**src/rtl/fifo_pkg.sv**
```systemverilog
// Shared helpers for the single-clock FIFO: pointer width, depth and the
// full/empty tests on wrap-bit pointers.
package fifo_pkg;

    // Widest pointer the helpers handle; callers zero-extend into ptr_t.
    localparam int unsigned PTR_MAX_W    = 32;
    localparam int unsigned DEF_ADDRSIZE = 4;
    localparam int unsigned DEF_DEPTH    = 1 << DEF_ADDRSIZE;

    typedef logic [PTR_MAX_W-1:0] ptr_t;

    // Pointers carry one extra wrap bit above the storage address.
    function automatic int unsigned ptr_width(input int unsigned addrsize);
        return addrsize + 1;
    endfunction

    function automatic int unsigned fifo_depth(input int unsigned addrsize);
        return 1 << addrsize;
    endfunction

    // Bits of a pointer that are meaningful for a given address size.
    function automatic ptr_t ptr_mask(input int unsigned addrsize);
        return (ptr_t'(2) << addrsize) - ptr_t'(1);
    endfunction

    // Empty: both pointers identical including the wrap bit.
    function automatic logic fifo_empty(input ptr_t wptr, input ptr_t rptr,
                                        input int unsigned addrsize);
        return ((wptr ^ rptr) & ptr_mask(addrsize)) == '0;
    endfunction

    // Full: wrap bits differ, storage address bits equal.
    function automatic logic fifo_full(input ptr_t wptr, input ptr_t rptr,
                                       input int unsigned addrsize);
        return ((wptr ^ rptr) & ptr_mask(addrsize)) == (ptr_t'(1) << addrsize);
    endfunction

endpackage

```
**src/rtl/fifo_ram.sv**
```systemverilog
// FIFO storage: one synchronous write port, one combinational read port.
// The array is deliberately not reset.
module fifo_ram #(
    parameter int DATASIZE = 8,
    parameter int ADDRSIZE = 4
) (
    input  logic                wclk,
    input  logic                we,
    input  logic [ADDRSIZE-1:0] waddr,
    input  logic [DATASIZE-1:0] wdata,
    input  logic [ADDRSIZE-1:0] raddr,
    output logic [DATASIZE-1:0] rdata_raw
);

    localparam int DEPTH = 1 << ADDRSIZE;

    logic [DATASIZE-1:0] mem_q [DEPTH];

    // Store the write word on an accepted write.
    always_ff @(posedge wclk) begin
        if (we) begin
            mem_q[waddr] <= wdata;
        end
    end

    assign rdata_raw = mem_q[raddr];

endmodule

```
**src/rtl/sync_fifo_ctl.sv**
```systemverilog
// Single-clock FIFO controller: pointers, occupancy, registered flags,
// sticky error flags and an optional registered read port.
module sync_fifo_ctl
    import fifo_pkg::*;
#(
    parameter int DATASIZE   = 8,
    parameter int ADDRSIZE   = DEF_ADDRSIZE,
    parameter int AFULL_LVL  = (1 << ADDRSIZE) - 2,
    parameter int AEMPTY_LVL = 2,
    parameter bit OUTREG     = 1'b0
) (
    input  logic                wclk,
    input  logic                wrst,
    input  logic                winc,
    input  logic [DATASIZE-1:0] wdata,
    input  logic                rinc,
    output logic [DATASIZE-1:0] rdata,
    output logic                wfull,
    output logic                rempty,
    output logic                walmost_full,
    output logic                ralmost_empty,
    output logic [ADDRSIZE:0]   count,
    output logic                overflow,
    output logic                underflow
);

    localparam int PTR_W = int'(ptr_width(ADDRSIZE));

    localparam logic [PTR_W-1:0] AFULL_CNT  = PTR_W'(AFULL_LVL);
    localparam logic [PTR_W-1:0] AEMPTY_CNT = PTR_W'(AEMPTY_LVL);
    localparam logic [PTR_W-1:0] CNT_ONE    = PTR_W'(1);
    localparam logic             AFULL_RST  = (AFULL_LVL == 0);

    logic [PTR_W-1:0]    wptr_q, wptr_d;
    logic [PTR_W-1:0]    rptr_q, rptr_d;
    logic [PTR_W-1:0]    count_q, count_d;
    logic                full_q, full_d;
    logic                empty_q, empty_d;
    logic                afull_q, afull_d;
    logic                aempty_q, aempty_d;
    logic                ovf_q, ovf_d;
    logic                unf_q, unf_d;
    logic                we;
    logic                re;
    logic [DATASIZE-1:0] rdata_raw;

    // Accept/reject decisions and next-state pointers, count and flags.
    always_comb begin
        we = winc & ~full_q;
        re = rinc & ~empty_q;

        wptr_d = wptr_q + PTR_W'(we);
        rptr_d = rptr_q + PTR_W'(re);

        unique case ({we, re})
            2'b10:   count_d = count_q + CNT_ONE;
            2'b01:   count_d = count_q - CNT_ONE;
            default: count_d = count_q;
        endcase

        full_d   = fifo_full(ptr_t'(wptr_d), ptr_t'(rptr_d), ADDRSIZE);
        empty_d  = fifo_empty(ptr_t'(wptr_d), ptr_t'(rptr_d), ADDRSIZE);
        afull_d  = (count_d >= AFULL_CNT);
        aempty_d = (count_d <= AEMPTY_CNT);

        // Attempts against a full/empty FIFO latch until reset.
        ovf_d = ovf_q | (winc & full_q);
        unf_d = unf_q | (rinc & empty_q);
    end

    // Controller state; all of it returns to idle-empty on reset.
    always_ff @(posedge wclk or posedge wrst) begin
        if (wrst) begin
            wptr_q   <= '0;
            rptr_q   <= '0;
            count_q  <= '0;
            full_q   <= 1'b0;
            empty_q  <= 1'b1;
            afull_q  <= AFULL_RST;
            aempty_q <= 1'b1;
            ovf_q    <= 1'b0;
            unf_q    <= 1'b0;
        end else begin
            wptr_q   <= wptr_d;
            rptr_q   <= rptr_d;
            count_q  <= count_d;
            full_q   <= full_d;
            empty_q  <= empty_d;
            afull_q  <= afull_d;
            aempty_q <= aempty_d;
            ovf_q    <= ovf_d;
            unf_q    <= unf_d;
        end
    end

    fifo_ram #(
        .DATASIZE (DATASIZE),
        .ADDRSIZE (ADDRSIZE)
    ) u_ram (
        .wclk      (wclk),
        .we        (we),
        .waddr     (wptr_q[ADDRSIZE-1:0]),
        .wdata     (wdata),
        .raddr     (rptr_q[ADDRSIZE-1:0]),
        .rdata_raw (rdata_raw)
    );

    generate
        if (OUTREG) begin : g_outreg
            logic [DATASIZE-1:0] rdata_q;

            // Capture the head word on an accepted read; hold otherwise.
            always_ff @(posedge wclk or posedge wrst) begin
                if (wrst) begin
                    rdata_q <= '0;
                end else if (re) begin
                    rdata_q <= rdata_raw;
                end
            end

            assign rdata = rdata_q;
        end else begin : g_showahead
            assign rdata = rdata_raw;
        end
    endgenerate

    assign wfull         = full_q;
    assign rempty        = empty_q;
    assign walmost_full  = afull_q;
    assign ralmost_empty = aempty_q;
    assign count         = count_q;
    assign overflow      = ovf_q;
    assign underflow     = unf_q;

endmodule

```
**config.mk**
```make
export PLATFORM = ihp-sg13g2
export DESIGN_NAME = sync_fifo_ctl
export DESIGN_NICKNAME = d
export VERILOG_FILES = /design/src/rtl/fifo_pkg.sv /design/src/rtl/fifo_ram.sv /design/src/rtl/sync_fifo_ctl.sv
export SDC_FILE = /design/constraint.sdc
export NUM_CORES = 1
export LEC_CHECK = 0
export BUFFER_PORTS_ARGS = -buffer_cell sg13g2_buf_2
export CORE_MARGIN = 30
export CORE_UTILIZATION = 55
export CTS_CLUSTER_SIZE = 8
export DETAILED_ROUTE_END_ITERATION = 10
export PLACE_DENSITY = 0.78
export SYNTH_ARGS = -nofsm -noshare
export SYNTH_HDL_FRONTEND = slang
export SYNTH_HIERARCHICAL = 1
export SYNTH_SLANG_ARGS = --single-unit
```
**constraint.sdc**
```tcl
create_clock -name wclk -period 1.21 [get_ports wclk]
set_input_delay 0.1815 -clock wclk [delete_from_list [all_inputs] [get_ports wclk]]
set_output_delay 0.1815 -clock wclk [all_outputs]
set_load 0.01 [all_outputs]
```
; ---- Word-level counts from Yosys, hierarchy flattened
; Memory sizes are Yosys's and may differ from the RTL's.
; Cells that the tools add are included.
[classes]
reduce_logical = 1
n_bitwise = 9
n_addsub = 4
eq_ne = 3
mux = 3
order_cmp = 2
[ops]
columns = op, count
row1 = logical NOT 32 bit, 1
row2 = adder 5 x 1 -> 5 bit, 2
row3 = one-hot mux 5 bit (2 select lines), 1
row4 = "adder 5 x 1 -> 5 bit, second input constant", 1
row5 = "== test 5 bit, second input constant", 1
row6 = ">= comparator 5 x 4 -> 1 bit, second input constant", 1
row7 = "less-or-equal comparator 5 x 2 -> 1 bit, second input constant", 1
row8 = "subtractor 5 x 1 -> 5 bit, second input constant", 1
row9 = XOR 5 bit, 1
row10 = AND 1 bit, 4
row11 = "== test 2 x 1 -> 1 bit, second input constant", 1
row12 = "== test 2 bit, second input constant", 1
row13 = 2-to-1 mux 1 bit, 2
row14 = NOT 1 bit, 2
row15 = bitwise OR 1 bit, 2
[totals]
memories = 1
ram_bits = 128
reg_bits = 21
wordCells = 32
output_inout_bits = 19
input_bits = 12
[mem_list]
columns = name, words, word_bits, read_ports, rd_ports_with_merged_regs, write_ports, line_no
row1 = u_ram.mem_q, 16, 8, 1, 0, 1, fifo_ram.sv:17  ; logic [DATASIZE-1:0] mem_q [DEPTH];

; ---- Depth between registers and ports, before layout
; Gate-level depths: netlist of run 1.
[depth]
ltp_word = 5
depth_mapped = 7
mapped_depth_nobuf = 6

; ---- By module
; The synthesis of run 1 kept the hierarchy.
[modules_own_cells]
columns = mod, seq_area_each_um2, instances, area_each_um2, cells_per_inst
row1 = fifo_ram, 6270.6, 1, 10922.1, 386
row2 = sync_fifo_ctl, 1028.8, 1, 1963.1, 105

; ---- Least setup slack after synthesis of run 1
; OpenSTA, ideal clock, no wires.
[synth_path]
path_kind = register to register
start = reg full_q (netlist: wfull)
end = mem u_ram.mem_q[10][0]
setup_slack_ps = 70
setup_time_ps = 123
path_stages_with_launch = 8
period_less_slack_ps = 1140
arrival_ps = 1017
t_required_ps = 1087
path_buffers = 2
cell_sequence = dfrbpq_1 > nand2b_2 > inv_4 > buf_8 > nand3b_1 > nor2_1 > buf_8 > mux2_2
[synth_via]
elab_chain_cells = 4
[synth_lines]
columns = element, line_no
row1 = "start, declared", sync_fifo_ctl.sv:37  ; logic full_q, full_d;
row2 = "start signal, assigned", sync_fifo_ctl.sv:87  ; full_q <= full_d;
row3 = NOT 1 bit, sync_fifo_ctl.sv:49  ; we = winc & ~full_q;
row4 = AND 1 bit, sync_fifo_ctl.sv:49
row5 = net we, sync_fifo_ctl.sv:43  ; logic we;
row6 = 2-to-1 mux 1 bit, fifo_ram.sv:21  ; if (we) begin
row7 = 2-to-1 mux 1 bit (implied by the code), fifo_ram.sv:22  ; mem_q[waddr] <= wdata;
row8 = "end, declared", fifo_ram.sv:17
; The timed path passes the listed nets, and every way through them passes these cells.

; ---- Worst setup path in the final report of run 1
[layout_path]
start = reg rptr_q[2]
end = out rdata[4]
[layout_via]
elab_chain_cells = 1
[layout_lines]
columns = element, line_no
row1 = "start, declared", sync_fifo_ctl.sv:35  ; logic [PTR_W-1:0] rptr_q, rptr_d;
row2 = "start signal, assigned", sync_fifo_ctl.sv:85  ; rptr_q <= rptr_d;
row3 = memory (16 x 8 bit), n/a
row4 = "end, declared", sync_fifo_ctl.sv:17  ; output logic [DATASIZE-1:0] rdata,
; No other way between the ends.

==> out/results.tsv, run 1 <==
metric	value	unit
status	finished, violations left	
violations	fanout limit, setup timing	
grt-busiest-layer	Metal2	
totalWireLength	22.57	mm
drt_iter0_markers	248	
drive_gt1_share	21.80	%
antenna_found_initial	0	
synth_top_cell_area_share	56.65	%
cts_htree_levels	5	
final_core_util	70.93	%
finalCriticalPeriod	1.494	ns
dr.pass1.iters	4	
ys.flop_type	dfrbpq_1	
n_antenna_cell	0	
peakVddDrop	16900	uV
place_congestion	0.5035	
worst_hold_path_type	input pin to register	
syn_area	12890	um2
wl_per_cell	30.38	um
tritoncts	done	
worstPathMaxFanout	6	
overflow	0	
final_cell_count_no_fill	743	
dp.cells	674	
use_metal2	16.80	%
initial_core_util	55.83	%
place_hpwl	15.20	mm
clkSinkCount	149	
synthCells	491	
coreArea	23080	um2
die_area	45400	um2
clockRootBuffer	buf_8	
grt_pass1_vias	4822	
cts_made_buffers	49	
finalSetupViolCount	8	
ys_warn_count	4	
clock_skew	0.01688	ns
drc_errors	0	
yosys.area.top_type	dfrbpq_1	
die_width	213.1	um
synth-seq-cells	149	
hold_viol	0	
vias_per_cell	5.933	
critical_path_required	1.03	ns
clk_pin_slew_worst_paths	0.02	ns
ys_seq_area_share	56.65	%
powerDensity	1408	nW/um2
synth_area_leaders	dfrbpq_1 (57%), mux2_1 (17%), mux4_1 (9.5%), buf_8 (2.4%), a22oi_1 (1.5%)	
layout_common_cells	dfrbpq_1 (146), tiehi (128), mux2_1 (123)	
fp.dieH	213.1	um
worstPathArrival	1.31	ns
grt.total_usage	6.684	%
tap_cells	0	
vias	4408	
fanout_violations	1	
max_freq	0.6695	GHz
metal4_usage	0.02897	%
fin_area	16370	um2
nNetsFinal	746	
grt_setup_unrepaired	true	
cts_hold_buf	0	
critical_path_class	register to output port	
grt_max_degree	17	
multiInputGateArea	4984	um2
slew_headroom	91.28	%
tightest_slew	0.2187	ns
leakage	573.3	nW
final_max_slew_viol_count	0	
grt_pass1_wl	34.42	mm
synth.distinct_cells	35	
final_common_cell	dfrbpq_1	
ant_nets	0	
insertion_delay	0.38	ns
startpoint_type	register	
metal3_usage	10.57	%
ioPinCount	31	
syn_avg_cell_area	26.24	um2
port_buffers	30	
cap_violations	0	
clockBufferDepth	3	
area_delta_synth_final	27.03	%
fin_ws	-0.2837	ns
placementRows	40	
postPlaceCellArea	14410	um2
ff_latch_area	7305	um2
critPathCaptureType	output port	
finalCritPeriodShare	123.4	%
tns	-2.006	ns
fillers	911	
## synthesized netlist by cell type, types with 2 or more instances
cell type    n
nor2b_1      7
nor4_1       3
nand3_1      4
buf_1       20
buf_8       13
nand4_1      2
nor2_1      17
inv_1        8
nand2b_1     5
a221oi_1     2
nor3_2       3
mux2_2       8
xor2_1       8
mux4_1      32
buf_2        7
a21o_1       3
nor3_1       6
mux2_1     123
and2_1       3
o21ai_1      3
a22oi_1     18
nand3b_1     2
a21oi_1      2
dfrbpq_1   149
xnor2_1     13
nand2_1     14
buf_4        8
## where the power goes
group          internal, mW  total, mW  switching [mW]
Clock                  3.95       5.71            1.76
Sequential             9.90       10.9           0.968
Combinational          4.02       6.46            2.44
Total                  17.9       23.0            5.17
## sequential cells by signal, summed over array words and instances, names as in the netlist, 5 cells and up
register and count:
count 5, rptr_q 5, u_ram/mem_q 128, wptr_q 5
## critical path, cell delays in order, from the launching register on
cell	delay, ns
dfrbpq_2	0.21
buf_16	0.09
buf_8	0.07
mux4_1	0.21
a22oi_1	0.17
nand2_1	0.09
buf_2	0.10
## layout make-up
cell class | count | area share, %
inverter | 9 | 0.3436
clock buffer | 49 | 9.189
clock inverter | 11 | 0.3658
sequential | 149 | 44.62
timing repair buffer | 113 | 9.355
multi-input combinational | 284 | 30.45
tie | 128 | 5.675
## routing by layer
metal	part of all wire [%]	wire length (um)	vias to the layer above
Metal3	43	9683	76
Metal4	2.1	481	0
Metal5	0	0	-
Metal2	55	12410	2040
Metal1	-	-	2292
## logic make-up (layout without fill, tap and decap cells)
| kind of cell | Yosys count | in the layout | synth area share, % |
|---|---|---|---|
| AO/OA/AOI/OAI | 28 | 28 | 2.389 |
| XOR/XNOR | 21 | 21 | 2.366 |
| buffers and inverters | 57 | 182 | 5.323 |
| flip-flops | 149 | 149 | 56.65 |
| multiplexers | 163 | 163 | 28.02 |
| other | 1 | 128 | 0.05633 |
| AND/OR/NAND/NOR | 72 | 72 | 5.196 |
## per-stage QoR
step / power, mW / setup WS, ns / hold slack [ns]
6_report: 23.04 / -0.2837 / 0.02622
5_1_grt: 23.95 / -0.3449 / 0.005036
4_1_cts: 22.93 / -0.3237 / 0.004836
3_5_place_dp: 16.85 / -0.01749 / 0.2881
3_3_place_gp: 16.65 / 0.02221 / 0.2722
2_1_floorplan: 15.01 / 0.06996 / 0.2911
## worst paths after layout
| kind | startpoint | to | slack (ns) | cells after the start |
|---|---|---|---|---|
| min | winc | overflow | 0.03 | 2 |
| max reg2reg | wfull | u_ram/mem_q[1][1] | 0.03 | 7 |
| min reg2reg | overflow | overflow | 0.29 | 1 |
| min in group asynchronous | wrst | walmost_full | 0.20 | 2 |
| max | rptr_q[2] | rdata[4] | -0.28 | 6 |
| max in group asynchronous | wrst | rptr_q[2] | 0.81 | 3 |
## repair_timing
item / CTS / global route
endpoints found under the setup margin: 18 / 66
setup buffers: 3 / 6
pin swaps: 10 / 17
resized for setup: 20 / 25
endpoints found under the hold margin: 0 / 0
Note: power is estimated with default switching activity, not from simulation.
==> inputs of run 2 (changes only) <==
==> constraint.sdc (replaced) <==
create_clock -name wclk -period 1.5 [get_ports wclk]
set_input_delay 0.225 -clock wclk [delete_from_list [all_inputs] [get_ports wclk]]
set_output_delay 0.225 -clock wclk [all_outputs]
set_load 0.01 [all_outputs]
==> run 2 against run 1 <==
Net effect: clock power decreased by 20%; largest cell class unchanged; sequential power decreased by 19%; the run still ends with fanout limit, setup timing unresolved; combinational power decreased by 26%; register-to-register slack improved by 0.11 ns; sequential share of layout area increased by 1.6 points; critical path depth unchanged; critical endpoint is now rdata[2].
==> out/results.tsv, run 2 (synthesis gave the netlist of run 1 again) <==
metric	value	unit	change
wl_metal2	11.85	mm	-4.5%
top_layer	Metal4		
fillers	957		+5.0%
vias_per_cell	5.951		+0.30%
finalCriticalPeriod	1.539	ns	
grt_pass1_wl	33.88	mm	-1.6%
grt_setup_unrepaired	true		
tns	-0.1438	ns	+1.862 ns
powerDensity	1150	nW/um2	-18%
n_antenna_cell	0		unchanged
status	finished, violations left		
wl_metal3	9.652	mm	-0.32%
wl_per_cell	29.91	um	-1.6%
nNetsFinal	732		-1.9%
fp.dieH	213.1	um	unchanged
antenna_found_initial	0		unchanged
worst_hold_path_type	input pin to register		
cts_htree_levels	5		unchanged
grt_pass1_vias	4836		+0.29%
finalCritPeriodShare	102.6	%	
ant_nets	0		unchanged
ioPinCount	31		unchanged
slew_headroom	89.00	%	-2.3 points
area_delta_synth_final	22.70	%	
final_common_cell	dfrbpq_1		
dr.pass1.iters	4		unchanged
cts_made_buffers	49		unchanged
drt_iter0_markers	218		-12%
startpoint_type	register		
worstPathArrival	1.31	ns	about the same
clockBufferDepth	3		unchanged
grt.total_usage	6.605	%	-0.079 points
totalWireLength	21.80	mm	-3.4%
tritoncts	done		
tap_cells	0		unchanged
final_max_slew_viol_count	0		unchanged
power_frac_seq	48.3	%	+1.1 points
critical_path_class	register to output port		
p_total	18.18	mW	-21%
critPathCaptureType	output port		
largest_reg_flops	128		unchanged
violations	fanout limit, setup timing		
fanout_violations	1		unchanged
place_hpwl	15.03	mm	-1.1%
drc_errors	0		unchanged
vias	4338		-1.6%
power.internal	14.14	mW	-21%
fin_ws	-0.03909	ns	+0.2446 ns
cp_slowest_cell	mux4_1		
power_frac_comb	26.4	%	-1.6 points
worstPathMaxFanout	7		+1
clkSinkCount	149		unchanged
top_register	u_ram/mem_q		
clk_pin_slew_worst_paths	0.03	ns	about the same
max_stage_delay	0.22	ns	about the same
grt_max_degree	17		unchanged
ff_latch_area	7305	um2	unchanged
clock_skew	0.008858	ns	-0.008023 ns
clockRootBuffer	buf_8		
die_area	45400	um2	unchanged
leakage	589.7	nW	+2.9%
die_width	213.1	um	unchanged
hold_viol	0		unchanged
path_buf_inv	3		unchanged
overflow	0		unchanged
max_freq	0.6497	GHz	
critical_path_required	1.27	ns	+0.24 ns
p_sw_share	22.23	%	-0.21 points
port_buffers	30		unchanged
peakVddDrop	14490	uV	-14%
path_delay_family	buffers and inverters		
p_sw	4.042	mW	-22%
cap_violations	0		unchanged
clkPwrFrac	25.3	%	+0.5 points
drive_gt1_share	18.38	%	-3.4 points
cts_hold_buf	0		unchanged
initial_core_util	55.83	%	unchanged
finalSetupViolCount	8		unchanged
cp_cell_sequence	buf_8 -> buf_16 -> mux4_1 -> a22oi_1 -> nand2_1 -> buf_2		
insertion_delay	0.38	ns	about the same
tightest_slew	0.2757	ns	+0.05701 ns
multiInputGateArea	4906	um2	-1.6%
coreArea	23080	um2	unchanged
wl_metal4	301	um	-37%
layout_common_cells	dfrbpq_1 (146), tiehi (128), mux2_1 (123)		
placementRows	40		unchanged
place_congestion	0.5029		-0.12%
run 2: worst paths after layout:
check	startpoint	endpoint	slack [ns]	depth (start not counted)
max	rptr_q[2]	rdata[2]	-0.04	6
min	wdata[3]	u_ram/mem_q[4][3]	0.04	2
max reg2reg	wfull	rempty	0.14	7
min reg2reg	overflow	overflow	0.28	1
max in group asynchronous	wrst	wptr_q[2]	0.98	3
min in group asynchronous	wrst	count[1]	0.22	2
run 2: power groups by stage:
stage | combinational [mW] | sequential (mW) | clock [mW]
after floorplan | 3.58 | 8.53 | 0
final | 4.80 | 8.78 | 4.59
after detailed placement | 4.50 | 8.84 | 0
after global routing | 5.17 | 8.93 | 4.83
after CTS | 4.79 | 8.79 | 4.63
after global placement | 4.42 | 8.75 | 0
run 2: area by class of cell:
type	instances	share of cell area [%]
repair buffers	99	6.656
flip-flops and latches	149	46.20
clock buffers	49	9.513
clock inverters	11	0.3787
tie cells	128	5.876
multi-input cells	284	31.03
inverters	9	0.3443
run 2: routing by layer:
metal,GRT usage [%],up-vias
Metal1,-,2263
Metal2,16.40,2020
Metal3,10.62,55
Metal4,0,0
Metal5,0,-
run 2: per-stage QoR:
step	hold WS [ns]	cells	setup slack, ns	utilization [%]	instance area (um2)
floorplan	0.2911	618	0.3600	-	13810
detailed placement	0.2780	663	0.1044	60.78	14030
CTS	0.01631	729	-0.06910	68.33	15770
finish	0.04488	729	-0.03909	68.51	15810
global placement	0.2723	663	0.1591	60.78	14030
global route	0.01052	729	-0.1209	68.51	15810
run 2: repair_timing:
item                                    CTS  global route
setup buffers                             6             0
pin swaps                                 6             7
endpoints found under the setup margin    8             8
resized for setup                        16             6
run 2: worst register-to-register path: cells and delay by family (launching register included):
family	cells	stage delay, ns
AOI/OAI and AO/OA	2	0.25
buffers and inverters	2	0.22
and+or+nand+nor	2	0.37
DFF	1	0.19
xor gates and xnor gates	1	0.20
==> inputs of run 3 (changes only) <==
--- a/config.mk
+++ b/config.mk
@@ -6,7 +6,7 @@
 export NUM_CORES = 1
 export LEC_CHECK = 0
 export BUFFER_PORTS_ARGS = -buffer_cell sg13g2_buf_2
-export CORE_MARGIN = 30
+export CORE_MARGIN = 20
 export CORE_UTILIZATION = 55
 export CTS_CLUSTER_SIZE = 8
 export DETAILED_ROUTE_END_ITERATION = 10
==> constraint.sdc (replaced) <==
create_clock -name wclk -period 1.5 [get_ports wclk]
set_input_delay 0 -clock wclk [delete_from_list [all_inputs] [get_ports wclk]]
set_output_delay 0 -clock wclk [all_outputs]
set_load 0.01 [all_outputs]
==> run 3 against run 2 <==
Net effect: the flow finishes with violations (fanout limit); die area shrank 18%; highest routed layer is now Metal5; worst setup slack gained 0.098 ns; largest cell class unchanged; register-to-register slack gained 0.03 ns; sequential share of layout area grew 0.29 points; clock skew shrank 0.0032 ns; wire length grew 0.69%; utilization grew 1.3 points; non-clock buffer count shrank 2; sequential cell count is the same; clock power is essentially flat; cell area shrank 0.64%.
==> out/results.tsv, run 3 (synthesis gave the netlist of run 1 again) <==
metric	value	unit	change
drc_errors	0		unchanged
port_buffers	30		unchanged
clkSinkCount	149		unchanged
fanout_violations	1		unchanged
layout_common_cells	dfrbpq_1 (147), tiehi (128), mux2_1 (123)		
vias	4356		+0.41%
place_congestion	0.4931		-1.9%
area_delta_synth_final	21.91	%	
critical_path_class	register to output port		
nNetsFinal	730		-0.27%
fin_ws	0.05888	ns	+0.09796 ns
cts_made_buffers	49		unchanged
cap_violations	0		unchanged
worstPathMaxFanout	8		+1
antenna_found_initial	0		unchanged
tap_cells	0		unchanged
place_hpwl	15.29	mm	+1.7%
top_register	u_ram/mem_q		
dr.pass1.iters	4		unchanged
clock_skew	0.005672	ns	-0.003186 ns
max_stage_delay	0.29	ns	+0.07 ns
ant_nets	0		unchanged
final_max_slew_viol_count	0		unchanged
grt_max_degree	17		unchanged
final_common_cell	dfrbpq_1		
fillers	950		-0.73%
slew_headroom	89.12	%	+0.11 points
ioPinCount	31		unchanged
path_delay_family	buffers and inverters		
coreArea	22500	um2	-2.5%
grt_pass1_wl	33.31	mm	-1.7%
clockBufferDepth	3		unchanged
insertion_delay	0.37	ns	about the same
totalWireLength	21.95	mm	+0.69%
worst_hold_path_type	input pin to register		
critical_path_required	1.50	ns	+0.23 ns
whs_path_depth	3		+1
drt_iter0_markers	209		-4.1%
finalSetupViolCount	0		-8
reg2reg_depth	7		unchanged
largest_reg_flops	128		unchanged
drive_gt1_share	16.51	%	-1.9 points
status	finished, violations left		
vias_per_cell	5.992		+0.69%
path_depth	5		-1
cts_setup_buffers	0		-6
path_buf_inv	2		-1
grt_setup_unrepaired	true		
grt.total_usage	8.149	%	+1.5 points
tns	0	ns	+0.1438 ns
overflow	0		unchanged
startpoint_type	register		
post-place-ws	0.1974	ns	+0.09298 ns
cts_htree_levels	5		unchanged
wl_per_cell	30.20	um	+0.97%
max_freq	0.6939	GHz	+6.8%
cp_slowest_cell	dfrbpq_2		
critPathCaptureType	output port		
die_area	37270	um2	-18%
finalCritPeriodShare	96.08	%	-6.5 points
initial_core_util	57.26	%	+1.4 points
clockRootBuffer	buf_8		
n_antenna_cell	0		unchanged
peakVddDrop	13730	uV	-5.3%
clk_pin_slew_worst_paths	0.03	ns	about the same
die_width	193.1	um	-9.4%
cp_cell_sequence	buf_4 -> mux4_1 -> a22oi_1 -> nand2_1 -> buf_2		
fp.dieH	193.1	um	-9.4%
tritoncts	done		
worstPathArrival	1.44	ns	+0.13 ns
leakage	551.6	nW	-6.5%
finalCriticalPeriod	1.441	ns	-0.09796 ns
placementRows	39		-2.5%
grt_pass1_vias	4663		-3.6%
powerDensity	1141	nW/um2	-0.76%
violations	fanout limit		
tightest_slew	0.2729	ns	-0.002816 ns
hold_viol	0		unchanged
-- run 3: cell count changes in the layout (fill, tap and decap cells not counted), sizes merged --
cell and delta:
buf -11, dlygate4sd3 +9
-- run 3: power breakdown --
part / switching, mW / internal [mW] / total, mW
Combinational: 1.78 / 2.76 / 4.53
Sequential: 0.831 / 7.99 / 8.82
Clock: 1.39 / 3.18 / 4.57
-- run 3: final cells by class --
type,instances,area [um2],area share [%]
clock inverter,11,59.88,0.3811
multi-input combinational,284,4897,31.17
tie,128,929.0,5.914
sequential,149,7303,46.49
timing repair buffer,97,961.6,6.121
inverter,9,54.43,0.3465
clock buffer,49,1504,9.575
-- run 3: per-layer routing --
metal	vias up	wire (um)	GRT usage [%]
Metal5	-	7	0
Metal4	4	797	0.2532
Metal1	2264	-	-
Metal2	1984	12010	21.21
Metal3	104	9140	12.17
-- run 3: repair_timing --
action | 4_1_cts | 5_1_grt
hold buffers | 9 | 0
gates resized for setup | 5 | 7
endpoints found under the hold margin | 47 | 0
pin swaps | 0 | 0
setup endpoints to repair | 8 | 7
-- run 3: stage by stage --
stage | total power, mW | instance area (um2) | utilization (%) | hold slack (ns) | std cells
final | 17.92 | 15710 | 69.81 | 0.01642 | 727
after global routing | 18.65 | 15710 | 69.81 | 0.008651 | 727
after CTS | 17.95 | 15670 | 69.63 | 0.001199 | 727
after detailed placement | 13.27 | 13930 | 61.93 | 0.2214 | 658
after global placement | 13.09 | 13930 | 61.93 | 0.2156 | 658
after floorplan | 12.11 | 13810 | - | 0.1245 | 618
-- run 3: final timing paths --
path                                 from                 to  slack [ns]
min in group asynchronous            wrst          rptr_q[2]        0.38
worst min-delay path             wdata[3]  u_ram/mem_q[5][3]        0.02
worst max-delay path            rptr_q[2]           rdata[4]        0.06
worst max register to register      wfull           count[4]        0.17
worst min register to register   overflow           overflow        0.28
max in group asynchronous            wrst           overflow        0.86
-- run 3: worst register-to-register path, stage delays in order, from the launching register on --
cell	delay, ns
dfrbpq_1	0.18
nand2b_2	0.18
inv_4	0.07
buf_1	0.18
and4_1	0.27
nand2_1	0.10
mux2_1	0.14
xnor2_1	0.09
